### src/rtl/chip8_audio_pkg.sv
// Shared audio-path definitions: one PDM rate for the generator and the
// decimator, the PCM sample type and the decimator state encoding.
package chip8_audio_pkg;

  localparam int PDM_COUNT_PERIOD_DFLT = 32;
  localparam int NUM_PDM_SAMPLES_DFLT  = 1024;

  typedef logic signed [7:0] pcm_t;

  typedef enum logic [1:0] {
    DISABLED = 2'd0,
    WARMUP   = 2'd1,
    RUN      = 2'd2
  } dec_state_t;

  // Clamp a widened PCM value into the 8-bit signed range.
  function automatic pcm_t saturate_pcm(input logic signed [9:0] wide);
    if (wide > 10'sd127) return 8'sh7f;
    if (wide < -10'sd128) return 8'sh80;
    return pcm_t'(wide[7:0]);
  endfunction

endpackage

### src/rtl/chip8_mic_clk_gen.sv
// PDM microphone clock divider: registered 50%-duty mic clock plus a
// one-cycle tick coinciding with each rising edge of that clock.
module chip8_mic_clk_gen #(
  parameter int PDM_COUNT_PERIOD = 32
) (
  input  logic clk_in,
  input  logic rst_in,
  input  logic enable_in,
  output logic mic_clk_out,
  output logic pdm_tick
);

  localparam int CNT_W = $clog2(PDM_COUNT_PERIOD);
  localparam logic [CNT_W-1:0] LAST_CNT = CNT_W'(PDM_COUNT_PERIOD - 1);
  localparam logic [CNT_W-1:0] HALF_CNT = CNT_W'(PDM_COUNT_PERIOD / 2);

  logic [CNT_W-1:0] clk_cnt;
  logic             mic_clk_next;

  assign mic_clk_next = (clk_cnt < HALF_CNT);

  // NOTE: sequential state uses non-blocking assignments so every flop
  // samples pre-edge values regardless of statement order.
  always_ff @(posedge clk_in or negedge rst_in) begin
    if (!rst_in) begin
      clk_cnt     <= '0;
      mic_clk_out <= 1'b0;
      pdm_tick    <= 1'b0;
    end else if (!enable_in) begin
      clk_cnt     <= '0;
      mic_clk_out <= 1'b0;
      pdm_tick    <= 1'b0;
    end else begin
      clk_cnt     <= (clk_cnt == LAST_CNT) ? '0 : clk_cnt + CNT_W'(1);
      mic_clk_out <= mic_clk_next;
      pdm_tick    <= mic_clk_next & ~mic_clk_out;
    end
  end

endmodule

### src/rtl/chip8_pdm_decimator.sv
// PDM microphone receiver: synchronizes the mic bit, boxcar-decimates each
// window of PDM ticks into a signed 8-bit sample and hands it off valid/ready.
module chip8_pdm_decimator
  import chip8_audio_pkg::*;
#(
  parameter int PDM_COUNT_PERIOD = PDM_COUNT_PERIOD_DFLT,
  parameter int NUM_PDM_SAMPLES  = NUM_PDM_SAMPLES_DFLT,
  parameter int COUNT_W          = $clog2(NUM_PDM_SAMPLES) + 1
) (
  input  logic clk_in,
  input  logic rst_in,
  input  logic enable_in,
  input  logic mic_data_in,
  output logic mic_clk_out,
  output pcm_t sample_out,
  output logic sample_valid_out,
  input  logic sample_ready_in,
  output logic overrun_out,
  input  logic clear_overrun_in
);

  localparam int TICK_W = $clog2(NUM_PDM_SAMPLES);
  localparam int SHIFT  = TICK_W - 8;
  localparam logic [TICK_W-1:0] LAST_TICK = TICK_W'(NUM_PDM_SAMPLES - 1);

  dec_state_t          state;
  logic [1:0]          mic_sync;
  logic                mic_bit;
  logic                pdm_tick;
  logic [TICK_W-1:0]   tick_cnt;
  logic [COUNT_W-1:0]  ones_cnt;
  logic [COUNT_W-1:0]  window_ones;
  logic [8:0]          scaled;
  logic signed [9:0]   pcm_wide;
  pcm_t                pcm;
  logic                window_end;
  logic                new_sample;
  logic                can_load;

  chip8_mic_clk_gen #(
    .PDM_COUNT_PERIOD(PDM_COUNT_PERIOD)
  ) u_clk_gen (
    .clk_in     (clk_in),
    .rst_in     (rst_in),
    .enable_in  (enable_in),
    .mic_clk_out(mic_clk_out),
    .pdm_tick   (pdm_tick)
  );

  // mic_data_in has no timing relation to clk_in.
  always_ff @(posedge clk_in or negedge rst_in) begin
    if (!rst_in) mic_sync <= '0;
    else         mic_sync <= {mic_sync[0], mic_data_in};
  end

  assign mic_bit = mic_sync[1];

  // The closing tick's bit is folded in before conversion.
  assign window_ones = ones_cnt + COUNT_W'(mic_bit);
  assign scaled      = 9'(window_ones >> SHIFT);
  assign pcm_wide    = $signed({1'b0, scaled}) - 10'sd128;
  assign pcm         = saturate_pcm(pcm_wide);

  assign window_end = pdm_tick && (tick_cnt == LAST_TICK);
  assign new_sample = window_end && (state == RUN);
  assign can_load   = !sample_valid_out || sample_ready_in;

  always_ff @(posedge clk_in or negedge rst_in) begin
    if (!rst_in) begin
      state            <= DISABLED;
      tick_cnt         <= '0;
      ones_cnt         <= '0;
      sample_out       <= '0;
      sample_valid_out <= 1'b0;
      overrun_out      <= 1'b0;
    end else begin
      // A same-cycle overrun below overrides this clear.
      if (clear_overrun_in) overrun_out <= 1'b0;

      if (!enable_in) begin
        state            <= DISABLED;
        tick_cnt         <= '0;
        ones_cnt         <= '0;
        sample_valid_out <= 1'b0;
      end else begin
        if (state == DISABLED) begin
          state <= WARMUP;
        end else if (pdm_tick) begin
          if (window_end) begin
            tick_cnt <= '0;
            ones_cnt <= '0;
            state    <= RUN;
          end else begin
            tick_cnt <= tick_cnt + TICK_W'(1);
            ones_cnt <= window_ones;
          end
        end

        if (new_sample && can_load) begin
          sample_out       <= pcm;
          sample_valid_out <= 1'b1;
        end else if (new_sample) begin
          overrun_out <= 1'b1;
        end else if (sample_valid_out && sample_ready_in) begin
          sample_valid_out <= 1'b0;
        end
      end
    end
  end

endmodule

### config.mk
export PLATFORM = asap7
export DESIGN_NAME = chip8_pdm_decimator
export DESIGN_NICKNAME = d
export VERILOG_FILES = /design/src/rtl/chip8_audio_pkg.sv /design/src/rtl/chip8_mic_clk_gen.sv /design/src/rtl/chip8_pdm_decimator.sv
export SDC_FILE = /design/constraint.sdc
export NUM_CORES = 1
export LEC_CHECK = 0
export BUFFER_PORTS_ARGS = -buffer_cell BUFx2_ASAP7_75t_R
export CAP_MARGIN = 40
export CORE_UTILIZATION = 50
export CORNER = WC
export DETAILED_ROUTE_END_ITERATION = 6
export PLACE_DENSITY_LB_ADDON = 0.15
export SLEW_MARGIN = 10
export SYNTH_ARGS = -nofsm -noshare
export SYNTH_HDL_FRONTEND = slang
export SYNTH_HIERARCHICAL = 1
export SYNTH_MINIMUM_KEEP_SIZE = 0
export SYNTH_SLANG_ARGS = --single-unit
### constraint.sdc
# times in ps, capacitances in fF
create_clock -name clk_in -period 1270 [get_ports clk_in]
set_input_delay 127 -clock clk_in [delete_from_list [all_inputs] [get_ports clk_in]]
set_output_delay 127 -clock clk_in [all_outputs]
set_load 3 [all_outputs]
# --- After elaboration in Yosys (flattened, before gate mapping) ---
# Index checks and enable logic that the tools add are counted.
classes:
  bitwise_logic: 2
  n_reduce_logical: 11
  order_cmp: 3
  n_addsub: 4
  mux: 31
  eq_ne: 9
ops:
  columns: ["op", "count"]
  rows:
  - ["11-bit two-way mux", 4]
  - ["10-bit two-way mux", 4]
  - ["8-bit two-way mux", 4]
  - ["1-bit two-way mux", 13]
  - ["11-bit by 1-bit adder with 11-bit output", 1]
  - ["10-bit by 1-bit adder with 10-bit output (second input constant)", 1]
  - ["10-bit == test (second input constant)", 1]
  - ["10-bit by 8-bit greater-than comparator with 1-bit output (second input constant)", 1]
  - ["10-bit by 8-bit < comparator with 1-bit output (second input constant)", 1]
  - ["5-bit two-way mux", 2]
  - ["9-bit by 8-bit subtractor with 10-bit output (second input constant)", 1]
  - ["3-bit by 1-bit != test with 1-bit output (second input constant)", 3]
  - ["2-bit two-way mux", 4]
  - ["2-bit AND reduction", 4]
  - ["5-bit by 1-bit adder with 5-bit output (second input constant)", 1]
  - ["5-bit == test (second input constant)", 1]
  - ["5-bit < comparator (second input constant)", 1]
  - ["1-bit logical AND", 4]
  - ["3-bit by 2-bit != test with 1-bit output (second input constant)", 1]
  - ["2-bit == test (second input constant)", 1]
  - ["2-bit logical NOT", 1]
  - ["2-bit by 1-bit != test with 1-bit output (second input constant)", 1]
  - ["2-bit != test (second input constant)", 1]
  - ["1-bit AND", 1]
  - ["other kinds (3)", 3]
word_totals:
  elab_cells: 70
  reg_bits: 42
  in_bits: 6
  output_inout_bits: 11

# --- Longest topological paths before layout ---
# Gate-level depths: netlist (run 1).
logic_depth:
  word_depth: 7
  mapped_depth: 7

# --- Cells and area by module ---
# The synthesis (run 1) kept the hierarchy.
by_module_without_submodules:
  columns: ["module", "seq_area_each_um2", "area_per_inst_um2", "cells_each", "n_inst"]
  rows:
  - ["chip8_pdm_decimator", 13.268, 27.804, 190, 1]
  - ["chip8_mic_clk_gen", 2.654, 4.170, 23, 1]

# --- Worst setup path before layout (run 1) ---
# Ideal clock, no wire load.
synth_path:
  kind: "reg2reg"
  startpoint: "register tick_cnt[0]"
  endpoint: "register ones_cnt[10]"
  slack_ps: 834.4
  period_less_slack_ps: 435.6
  path_stages_with_launch: 7
  required_time_ps: 1259.1
  n_path_buf: 2
  arrival_time_ps: 424.7
  setup_ps: 10.9
  cell_sequence: "DFFASRHQNx1 -> OR3x1 -> OR5x2 -> AND3x2 -> BUFx6f -> AO32x1 -> BUFx3"
synth_between:
  elab_chain_len: 6
synth_lines:
  columns: ["element", "line", "rtl"]
  rows:
  - ["from (decl)", "chip8_pdm_decimator.sv:30", "logic [TICK_W-1:0] tick_cnt;"]
  - ["from (signal assigned)", "chip8_pdm_decimator.sv:94", "tick_cnt <= tick_cnt + TICK_W'(1);"]
  - ["10-bit == test", "chip8_pdm_decimator.sv:64", "assign window_end = pdm_tick && (tick_cnt == LAST_TICK);"]
  - ["1-bit logical AND", "chip8_pdm_decimator.sv:64", null]
  - ["11-bit two-way mux", "chip8_pdm_decimator.sv:89", "if (window_end) begin"]
  - ["11-bit two-way mux", "chip8_pdm_decimator.sv:88", "end else if (pdm_tick) begin"]
  - ["11-bit two-way mux", "chip8_pdm_decimator.sv:86", "if (state == DISABLED) begin"]
  - ["11-bit two-way mux", "chip8_pdm_decimator.sv:80", "if (!enable_in) begin"]
  - ["to (signal assigned)", "chip8_pdm_decimator.sv:95", "ones_cnt <= window_ones;"]
  - ["to (decl)", "chip8_pdm_decimator.sv:31", "logic [COUNT_W-1:0] ones_cnt;"]
# Every way passes these cells. The select of a mux whose other input is x is not followed.
# A chain may end at the register's enable or synchronous reset.

# --- Worst setup path in the final report (run 1) ---
layout_path:
  startpoint: "register ones_cnt[0]"
  endpoint: "register sample_out[7]"
layout_between:
  elab_chain_len: 7
  word_cells_on_any_way: 10
layout_lines:
  columns: ["element", "line", "rtl"]
  rows:
  - ["11-bit by 1-bit adder with 11-bit output *", "chip8_pdm_decimator.sv:59", "assign window_ones = ones_cnt + COUNT_W'(mic_bit);"]
  - ["9-bit by 8-bit subtractor with 10-bit output *", "chip8_pdm_decimator.sv:61", "assign pcm_wide = $signed({1'b0, scaled}) - 10'sd128;"]
  - ["10-bit by 8-bit < comparator with 1-bit output", "chip8_audio_pkg.sv:19", "if (wide < -10'sd128) return 8'sh80;"]
  - ["1-bit two-way mux (2 in a row)", "chip8_audio_pkg.sv:19", null]
  - ["8-bit two-way mux", "chip8_audio_pkg.sv:20", "return pcm_t'(wide[7:0]);"]
  - ["8-bit two-way mux *", "chip8_audio_pkg.sv:19", null]
  - ["to (signal assigned)", "chip8_pdm_decimator.sv:100", "sample_out <= pcm;"]
  - ["to (decl)", "chip8_pdm_decimator.sv:15", "output pcm_t sample_out,"]
# Mark *: on every way between the ends. The rest lies on a longest branch, timed or not. The select of a mux whose other input is x is not followed.

==> metrics.cfg, run 1 <==
[min_path]
holdPathStages = 1
min_to = mic_sync[0]$_DFF_PN0_
hold_path_class = in2reg
hp-start = mic_data_in

[sta]
fin_skew_ps = 9.97
worst_pin_slew_ps = 145
finalSetupViolations = 0
period_share_pct = 36.4
hold_violations = 0
min_period_ps = 463
slew_headroom_pct = 54.8
fmax_mhz = 2160
setup_ws_ps = 807
rsz0062_at_grt = false
slew_viol_final = 0
final.setup.tns_ps = 0

[setup_path]
path_max_fanout = 9
critical_path_class = reg2reg
cp-startpoint = ones_cnt[0]$_DFFE_PN0P_
cp-start-kind = flip-flop
r2r-start = ones_cnt[0]$_DFFE_PN0P_
critPathTopFamily = simple AND/OR/NAND/NOR gates
rr_worst_depth = 5
crit_cells = 5
crit_arrival_ps = 519
rr_endpoint = sample_out[7]$_DFFE_PN0P_
cpPeakStageDelay_ps = 136
crit_top_cell = OR3x1
path_buf_inv = 0
path_cells = OR4x1, OR3x1, NOR3x1, OR3x1, OA21x2
worst_ep_required_time_ps = 1327
end_kind = flip-flop
rrSetupSlack_ps = 807
worst_path_max_delay_cell = DFFASRHQNx1

[run_status]
status = completed

[drt]
final_antenna_net_count = 0
dr_wl_m4_um = 37
drc_errors = 0
top_layer = M5
vias = 2073
vias_per_cell = 6.26
wire_per_inst_um = 1.53
first_iter_violations = 35
wirelength_um = 508
wl_m3_um = 257
drt_first_pass_iters = 2
m2_length_um = 196

[place]
dp_hpwl_um = 372
place_ws_ps = 758
globalplace.congestion = 0.551
io_buffers = 16

[die]
fp.dieH_um = 10.0
die-area_um2 = 99.9
initial_core_util_pct = 51.4
die_x_um = 10.0
pin_count = 17
num_rows = 29
core_um2 = 62.2

[logic_synthesis]
ys_types = 33
yosysWarnings = 33
async_flop_share_pct = 100
synth.avg_cell_area_um2 = 0.150
syn-instance-count = 213
ys_ff_latch = 42
ys_seq_area_share_pct = 49.8
syn_area_um2 = 32.0
synth_ff_type = DFFASRHQNx1

[power]
totalPowerFinal_uw = 41.3
peakVddDrop_uv = 393
power_density_nw_per_um2 = 1120
p_leak_uw = 0.357

[clock_network]
cts_hold_buffers = 0
clock_path_buffers = 2
cts-root-buf = BUFx2
cts-buffers-inserted = 5
clk_pin_slew_worst_paths_ps = 59
post_cts_resized = 0
cts_max_level = 2
cts_setup_buffers = 0
clk_latency_ps = 81
cts_sinks = 42
cts_tree = done

[global_route]
grt_pass1_wl_um = 867
overflow = 0
grt_max_degree = 25
grt_pass1_vias = 1927
grt_use_total_pct = 6.75

[final_layout]
nets = 278
area_growth_pct = 15.0
final_layout_size_suffix_gt1_share_pct = 29.3
diodes = 0

[run]
cap_violations = 0

[layer usage]
metal  global-route usage (%)  up-vias
M1                          -      794
M2                       15.3     1169
M3                       13.3       93
M4                       2.05       17
M5                       2.27        0
M6                          0        0
M7                          0        -
[kinds of logic (layout without fill, tap and decap cells)]
logic type             Yosys count  in the layout  synth area share, %
AO/OA/AOI/OAI                   45             45                 15.0
XOR/XNOR                        14             14                 7.02
buffers and inverters           34             54                 5.43
flip-flops                      42             42                 49.8
other                            2             42                0.274
AND/OR/NAND/NOR                 76             76                 22.4
[Yosys cell counts, types with 3 or more instances]
| cell | instances | area (um^2) |
|---|---|---|
| NAND2x1 | 8 | 0.700 |
| OR2x2 | 5 | 0.437 |
| AO21x2 | 4 | 0.408 |
| OA21x2 | 7 | 0.714 |
| XOR2x2 | 6 | 0.962 |
| AOI21x1 | 7 | 0.816 |
| DFFASRHQNx1 | 42 | 15.9 |
| XNOR2x2 | 8 | 1.28 |
| AO21x1 | 12 | 1.05 |
| AND3x1 | 12 | 1.05 |
| NOR2x1 | 6 | 0.525 |
| INVx1 | 29 | 1.27 |
| OR4x1 | 5 | 0.510 |
| OR3x1 | 16 | 1.40 |
| OA211x2 | 7 | 0.816 |
| OAI21x1 | 3 | 0.350 |
| AND2x2 | 12 | 1.05 |
[worst max-delay path by stage]
stage | end | slack (ps)
global placement | sample_out[7]$_DFFE_PN0P_ | 758
finish | sample_out[7]$_DFFE_PN0P_ | 807
detailed placement | sample_out[7]$_DFFE_PN0P_ | 758
floorplan | ones_cnt[10]$_DFFE_PN0P_ | 834
CTS | sample_out[7]$_DFFE_PN0P_ | 812
global route | sample_out[7]$_DFFE_PN0P_ | 798
[registers in the layout (all words and copies together) (netlist names)]
signal / flops
ones_cnt: 11
tick_cnt: 10
sample_out: 8
u_clk_gen/clk_cnt: 5
mic_sync: 2
state: 2
overrun_out: 1
sample_valid_out: 1
u_clk_gen/mic_clk_out: 1
u_clk_gen/pdm_tick: 1
[metrics by stage]
stage	hold slack [ps]	util [%]	cell area, um^2	instances
floorplan	67.2	-	33.7	253
global placement	67.2	58.2	36.2	323
detailed placement	69.7	58.2	36.2	323
CTS	35.0	59.2	36.8	331
global route	29.2	59.2	36.8	331
finish	35.4	59.2	36.8	331
[cell usage in the layout, fill, tap and decap left out]
cell type	instances
AND3x1	12
AO22x1	1
XOR2x2	6
AND2x4	1
OR3x1	16
AOI21x1	7
AND3x2	1
OR2x2	5
AO32x1	2
OAI21x1	3
AO21x2	4
OAI22x1	2
NOR3x1	2
DFFASRHQNx1	42
TIEHIx1	42
OR2x4	2
BUFx2	24
OA21x2	7
AND2x2	12
OR4x1	5
OR5x1	2
AND4x2	1
AO21x1	12
NOR2x1	6
INVx3	1
OR5x2	1
XNOR2x2	8
AND4x1	1
INVx1	29
AND5x1	1
OA211x2	7
NAND2x1	8
[power breakdown]
part | internal, uW | switching (uW)
sequential | 20.6 | 0.972
combinational | 2.11 | 3.04
clock | 4.61 | 9.57
total | 27.3 | 13.6
[layout make-up]
type	count	area (um^2)
sequential	42	15.9
inverter	29	1.27
fill	363	25.4
tap	58	1.69
timing repair buffer	17	1.24
clock buffer	7	0.510
tie	42	1.84
clock inverter	1	0.0729
multi-input combinational	135	14.2
Note: power is estimated with default switching activity, not from simulation.
==> inputs of run 2 (changes only) <==
ABC_AREA = 1   (was unset)
clock period = 435 ps   (was 1270 ps; I/O delays follow)
==> metrics.cfg, run 2 <==
[final_layout]
final_cell_mix = INVx1 (52), DFFASRHQNx1 (42), TIEHIx1 (42), BUFx2 (34), NOR2x1 (25)
area_growth_pct = 16.4
largest_register_ffs = 11  ; unchanged
final_common_cell = INVx1
largest-register = ones_cnt
diodes = 0  ; unchanged
fin_area_um2 = 41.2  ; +12%
final_layout_size_suffix_gt1_share_pct = 23.3  ; -6.0 points
nets = 323  ; +16%
fin_cells = 378  ; +14%
fill_cells = 399  ; +9.9%
largestRegisters = ones_cnt x11, tick_cnt x10, sample_out x8

[setup_path]
cp-start-kind = flip-flop
end_kind = flip-flop
path_max_fanout = 5  ; -4
worst_ep_required_time_ps = 492  ; -835 ps
critical_path_class = reg2reg
crit_arrival_ps = 466  ; -53 ps

[logic_synthesis]
ys_types = 31  ; -6.1%
ys_seq_area_share_pct = 45.0  ; -4.8 points
post_synth_xor_area_fraction_pct = 3.17  ; -3.9 points
synth.area.top_cells = DFFASRHQNx1 (45%), INVx1 (6.4%), AOI21x1 (6.3%)
synth-adder-area-share_pct = 0  ; unchanged
ys_ff_latch = 42  ; unchanged
syn-instance-count = 247  ; +16%
synth_ff_type = DFFASRHQNx1
yosysWarnings = 33  ; unchanged
yosys.area_share.simple_pct = 24.7  ; +2.2 points
synth_compound_gate_area_share_pct = 18.1  ; +3.1 points
syn_area_um2 = 35.4  ; +11%
synth_comb_area_leader = simple AND/OR/NAND/NOR gates
yosysTopAreaCell = DFFASRHQNx1
synth_most_common_cell = INVx1
synth_top_area_share_pct = 45.0  ; -4.8 points
async_flop_share_pct = 100  ; unchanged
yosys-top-cells-count = INVx1 (52), DFFASRHQNx1 (42), NOR2x1 (25), NAND2x1 (21), AOI21x1 (19)
synth.avg_cell_area_um2 = 0.143  ; -4.5%

[place]
dp_cells = 362  ; +12%
dp_hpwl_um = 414  ; +12%
placed_area_um2 = 40.0  ; +11%
place_ws_ps = 34.7  ; -724 ps
globalplace.congestion = 0.545  ; -1.2%
io_buffers = 16  ; unchanged

[sta]
rsz0062_at_grt = false
slew_viol_final = 0  ; unchanged
final.setup.tns_ps = 0  ; unchanged
holdWs_ps = 4.41  ; -31.0 ps
worst_pin_slew_ps = 139  ; -5.54 ps
period_share_pct = 94.1  ; +58 points
setup_ws_ps = 25.9  ; -782 ps
fmax_mhz = 2440  ; +13%
finalSetupViolations = 0  ; unchanged
fin_skew_ps = 9.09  ; -0.881 ps
min_period_ps = 409  ; -53.4 ps
hold_violations = 0  ; unchanged
slew_headroom_pct = 56.5  ; +1.7 points

[drt]
wirelength_um = 546  ; +7.5%
first_iter_violations = 48  ; +37%
drt_first_pass_iters = 2  ; unchanged
drc_errors = 0  ; unchanged
wire_per_inst_um = 1.44  ; -5.9%
vias_per_cell = 5.77  ; -7.8%
final_antenna_net_count = 0  ; unchanged
vias = 2182  ; +5.3%

[clock_network]
cts_tree = done
clk_latency_ps = 84  ; +3 ps
cts_sinks = 42  ; unchanged
post_cts_resized = 0  ; unchanged
cts-buffers-inserted = 5  ; unchanged
cts-root-buf = BUFx2
cts_max_level = 2  ; unchanged
clk_pin_slew_worst_paths_ps = 64  ; +6 ps
clock_path_buffers = 2  ; unchanged

[power]
clkPwrFrac_pct = 35.4  ; +1.0 points
p_leak_uw = 0.360  ; +1.1%
switching_share_pct = 37.2  ; +4.3 points
power_density_nw_per_um2 = 2950  ; +160%
p_comb_share_pct = 15.7  ; +2.6 points
seqPwrFrac_pct = 48.8  ; -3.7 points
p_sw_uw = 45.3  ; +230%
intPower_uw = 76.0  ; +180%
peakVddDrop_uv = 1060  ; +170%

[global_route]
grt_pass1_vias = 2155  ; +12%
grt_use_total_pct = 6.60  ; -0.15 points
grt_pass1_wl_um = 935  ; +7.8%
grt_max_degree = 23  ; -8.0%
overflow = 0  ; unchanged

[die]
die_x_um = 10.4  ; +4.2%
pin_count = 17  ; unchanged
initial_core_util_pct = 52.2  ; +0.79 points
die-area_um2 = 108  ; +8.6%
fp.dieH_um = 10.4  ; +4.2%
num_rows = 30  ; +3.4%
core_um2 = 67.8  ; +9.1%

[run]
cap_violations = 0  ; unchanged

[min_path]
hold_path_class = in2async

[run_status]
status = completed

run 2: routing by layer:
metal  wire, um  vias up  track usage (%)
M5           13        0             2.19
M4           43       14             2.07
M2          231     1220             16.0
M1            -      859                -
M3          257       89             12.3
M6            0        0                0
M7            0        -                0
run 2: path summary, 6_finish.rpt:
check | cells past startpoint | startpoint | slack, ps | end
setup / recovery | 9 | tick_cnt[0]$_DFFE_PN0P_ | 26 | sample_out[2]$_DFFE_PN0P_
hold / removal | 3 | rst_in | 4 | u_clk_gen/clk_cnt[2]$_DFF_PN0_
setup reg to reg | 9 | tick_cnt[0]$_DFFE_PN0P_ | 26 | sample_out[2]$_DFFE_PN0P_
hold reg to reg | 1 | mic_sync[0]$_DFF_PN0_ | 65 | mic_sync[1]$_DFF_PN0_
max in group asynchronous | 3 | rst_in | 373 | ones_cnt[0]$_DFFE_PN0P_
min in group clk_in | 5 | sample_ready_in | 16 | sample_valid_out$_DFFE_PN0P_
run 2: critical path, cell delays in order (launching register included):
cell and delay, ps:
DFFASRHQNx1 119, NOR2x2 38, NAND2x2 36, NOR2x2 33, AND2x4 38, NAND2x2 20
NOR2x2 21, NAND2x2 31, INVx4 24, AOI21x1 19
run 2: cells by family after synthesis:
| kind of cell | Yosys count |
|---|---|
| other cells | 2 |
| buf+inv | 64 |
| flops | 42 |
| compound gates | 53 |
| simple gates | 79 |
| xor+xnor | 7 |
run 2: power by group through the flow:
stage                     sequential, uW  clock (uW)  combinational [uW]
after detailed placement            61.3           0                18.3
final                               59.4        43.1                19.1
after floorplan                     61.2           0                13.5
after global placement              61.3           0                18.2
after CTS                           59.5        44.4                19.2
after global routing                59.7        46.7                20.4
run 2: timing repair:
action / CTS / global route
hold buffers: 8 / 0
hold endpoints to repair: 22 / 0
endpoints found under the setup margin: 0 / 0
setup buffers: 0 / 0
run 2: layout make-up:
class	count	area [um^2]	area share (%)
clock buffers	5	0.365	0.884
well taps	60	1.75	4.24
repair buffers	30	2.20	5.34
multi-input cells	139	16.3	39.5
tie cells	42	1.84	4.46
inverters	57	2.62	6.37
clock inverters	3	0.248	0.601
flip-flops and latches	42	15.9	38.6
run 2: stage by stage:
step	utilization [%]	power, uW
3_3_place_gp	59.0	79.4
2_1_floorplan	-	74.7
3_5_place_dp	59.0	79.6
4_1_cts	60.8	123
5_1_grt	60.8	127
6_report	60.8	122
==> inputs of run 3 (changes only) <==
ABC_AREA = 0   (was 1)
GPL_TIMING_DRIVEN = 0   (was unset)
==> metrics.cfg, run 3 (synthesized netlist as in run 1, its figures left out) <==
[run_status]
status = finished, violations left
violations = setup timing

[global_route]
grt_max_degree = 43  ; +87%
grt_pass1_vias = 1954  ; -9.3%
grt_pass1_wl_um = 847  ; -9.4%
overflow = 0  ; unchanged
grt_use_total_pct = 6.59  ; -0.0087 points

[die]
initial_core_util_pct = 51.4  ; -0.79 points
pin_count = 17  ; unchanged
core_um2 = 62.2  ; -8.3%
fp.dieH_um = 10.0  ; -4.0%
die-area_um2 = 99.9  ; -7.9%
num_rows = 29  ; -3.3%
die_x_um = 10.0  ; -4.0%

[setup_path]
end_kind = flip-flop
worst_path_max_delay_cell = DFFASRHQNx1
path_cells = OR5x1, OR5x2, AND3x2, BUFx6f, AO21x1, AO21x2
crit_arrival_ps = 513  ; +47 ps
cpPeakStageDelay_ps = 112  ; -8 ps
worst_ep_required_time_ps = 512  ; +20 ps
rr_worst_depth = 6  ; -3
path_max_fanout = 10  ; +5
critical_path_class = reg2reg
cp-start-kind = flip-flop

[final_layout]
final_layout_size_suffix_gt1_share_pct = 37.2  ; +14 points
largest-register = ones_cnt
largest_register_ffs = 11  ; unchanged
final_util_pct = 63.9  ; +3.1 points
fin_area_um2 = 39.7  ; -3.6%
area_growth_pct = 24.3
largestRegisters = ones_cnt x11, tick_cnt x10, sample_out x8
nets = 309  ; -4.3%
final_cell_mix = BUFx2 (48), DFFASRHQNx1 (42), TIEHIx1 (42), INVx1 (29), OR3x1 (15)
fin_cells = 362  ; -4.2%
final_common_cell = BUFx2
diodes = 0  ; unchanged

[power]
peakVddDrop_uv = 955  ; -9.9%
p_leak_uw = 0.416  ; +15%
power_density_nw_per_um2 = 3360  ; +14%
totalPowerFinal_uw = 133  ; +9.6%

[drt]
final_antenna_net_count = 0  ; unchanged
wire_per_inst_um = 1.41  ; -2.5%
drt_first_pass_iters = 3  ; +1
drc_errors = 0  ; unchanged
vias_per_cell = 5.92  ; +2.5%
first_iter_violations = 68  ; +42%
wirelength_um = 510  ; -6.6%
vias = 2142  ; -1.8%

[place]
placed_area_um2 = 36.6  ; -8.6%
globalplace.congestion = 0.549  ; +0.79%
io_buffers = 16  ; unchanged
dp_cells = 327  ; -9.7%
dp_hpwl_um = 357  ; -14%

[clock_network]
cts-root-buf = BUFx2
cts-buffers-inserted = 5  ; unchanged
cts_tree = done
clock_path_buffers = 2  ; unchanged
cts_sinks = 42  ; unchanged
clk_latency_ps = 81  ; -3 ps
cts_max_level = 2  ; unchanged
clk_pin_slew_worst_paths_ps = 56  ; -8 ps

[run]
cap_violations = 0  ; unchanged

[sta]
final.setup.tns_ps = -0.894  ; -0.894 ps
slew_headroom_pct = 69.8  ; +13 points
worst_pin_slew_ps = 96.7  ; -42.5 ps
finalSetupViolations = 2  ; +2
rsz0062_at_grt = true
fin_skew_ps = 8.70  ; -0.384 ps
min_period_ps = 436  ; +26.4 ps
fmax_mhz = 2300  ; -6.1%
slew_viol_final = 0  ; unchanged
hold_violations = 0  ; unchanged
period_share_pct = 100  ; +6.1 points
setup_ws_ps = -0.557  ; -26.4 ps

[min_path]
hold_path_class = in2reg
holdPathStages = 2

## run 3: report_power, final
group,switching [uW],total (uW),internal [uW]
Clock,27.4,51.9,24.5
Combinational,10.2,19.0,8.45
Sequential,2.20,62.4,60.1
## run 3: timing repair
| item | in CTS | in global routing |
|---|---|---|
| endpoints found under the hold margin | 3 | 16 |
| resized for setup | 1 | 1 |
| hold buffers | 4 | 4 |
| pin swaps | 2 | 1 |
| cloned | 0 | 0 |
| setup buffers | 9 | 9 |
| setup endpoints to repair | 16 | 12 |
## run 3: metal layers
layer  vias to the layer above  wire length [um]  track usage, %
M2                        1180               198            14.5
M7                           -                 0               0
M3                          88               260            13.4
M6                           0                 0               0
M4                          19                35            2.22
M1                         855                 -               -
M5                           0                15            1.97
## run 3: path summary, 6_finish.rpt
| kind | from | endpoint | slack, ps |
|---|---|---|---|
| max in group asynchronous | rst_in | tick_cnt[7]$_DFFE_PN0P_ | 344 |
| worst max-delay path | tick_cnt[6]$_DFFE_PN0P_ | ones_cnt[3]$_DFFE_PN0P_ | -0.6 |
| worst min-delay path | enable_in | u_clk_gen/clk_cnt[3]$_DFF_PN0_ | 7 |
| min in group asynchronous | rst_in | sample_out[6]$_DFFE_PN0P_ | 19 |
| worst max register to register | tick_cnt[6]$_DFFE_PN0P_ | ones_cnt[3]$_DFFE_PN0P_ | -0.6 |
| worst min register to register | mic_sync[0]$_DFF_PN0_ | mic_sync[1]$_DFF_PN0_ | 68 |
## run 3: area by class of cell
type | instances | area [um^2]
clock buffers | 8 | 0.816
flip-flops and latches | 42 | 15.9
well taps | 58 | 1.69
repair buffers | 44 | 3.43
multi-input cells | 135 | 14.4
inverters | 29 | 1.27
tie cells | 42 | 1.84
plain buffers | 4 | 0.394
fillers | 361 | 22.4
## run 3: metrics by stage
stage	setup WS [ps]	hold WS [ps]
floorplan	0.566	15.3
global placement	-25.4	50.7
detailed placement	-23.8	50.7
CTS	-7.99	3.07
global route	-9.72	1.24
finish	-0.557	6.58
## run 3: worst max-delay path, delay by kind of cell (launching register included)
family                 cells  cell delay [ps]
flip-flops                 1              112
AO/OA/AOI/OAI              2               69
AND/OR/NAND/NOR            3              215
buffers and inverters      1               34
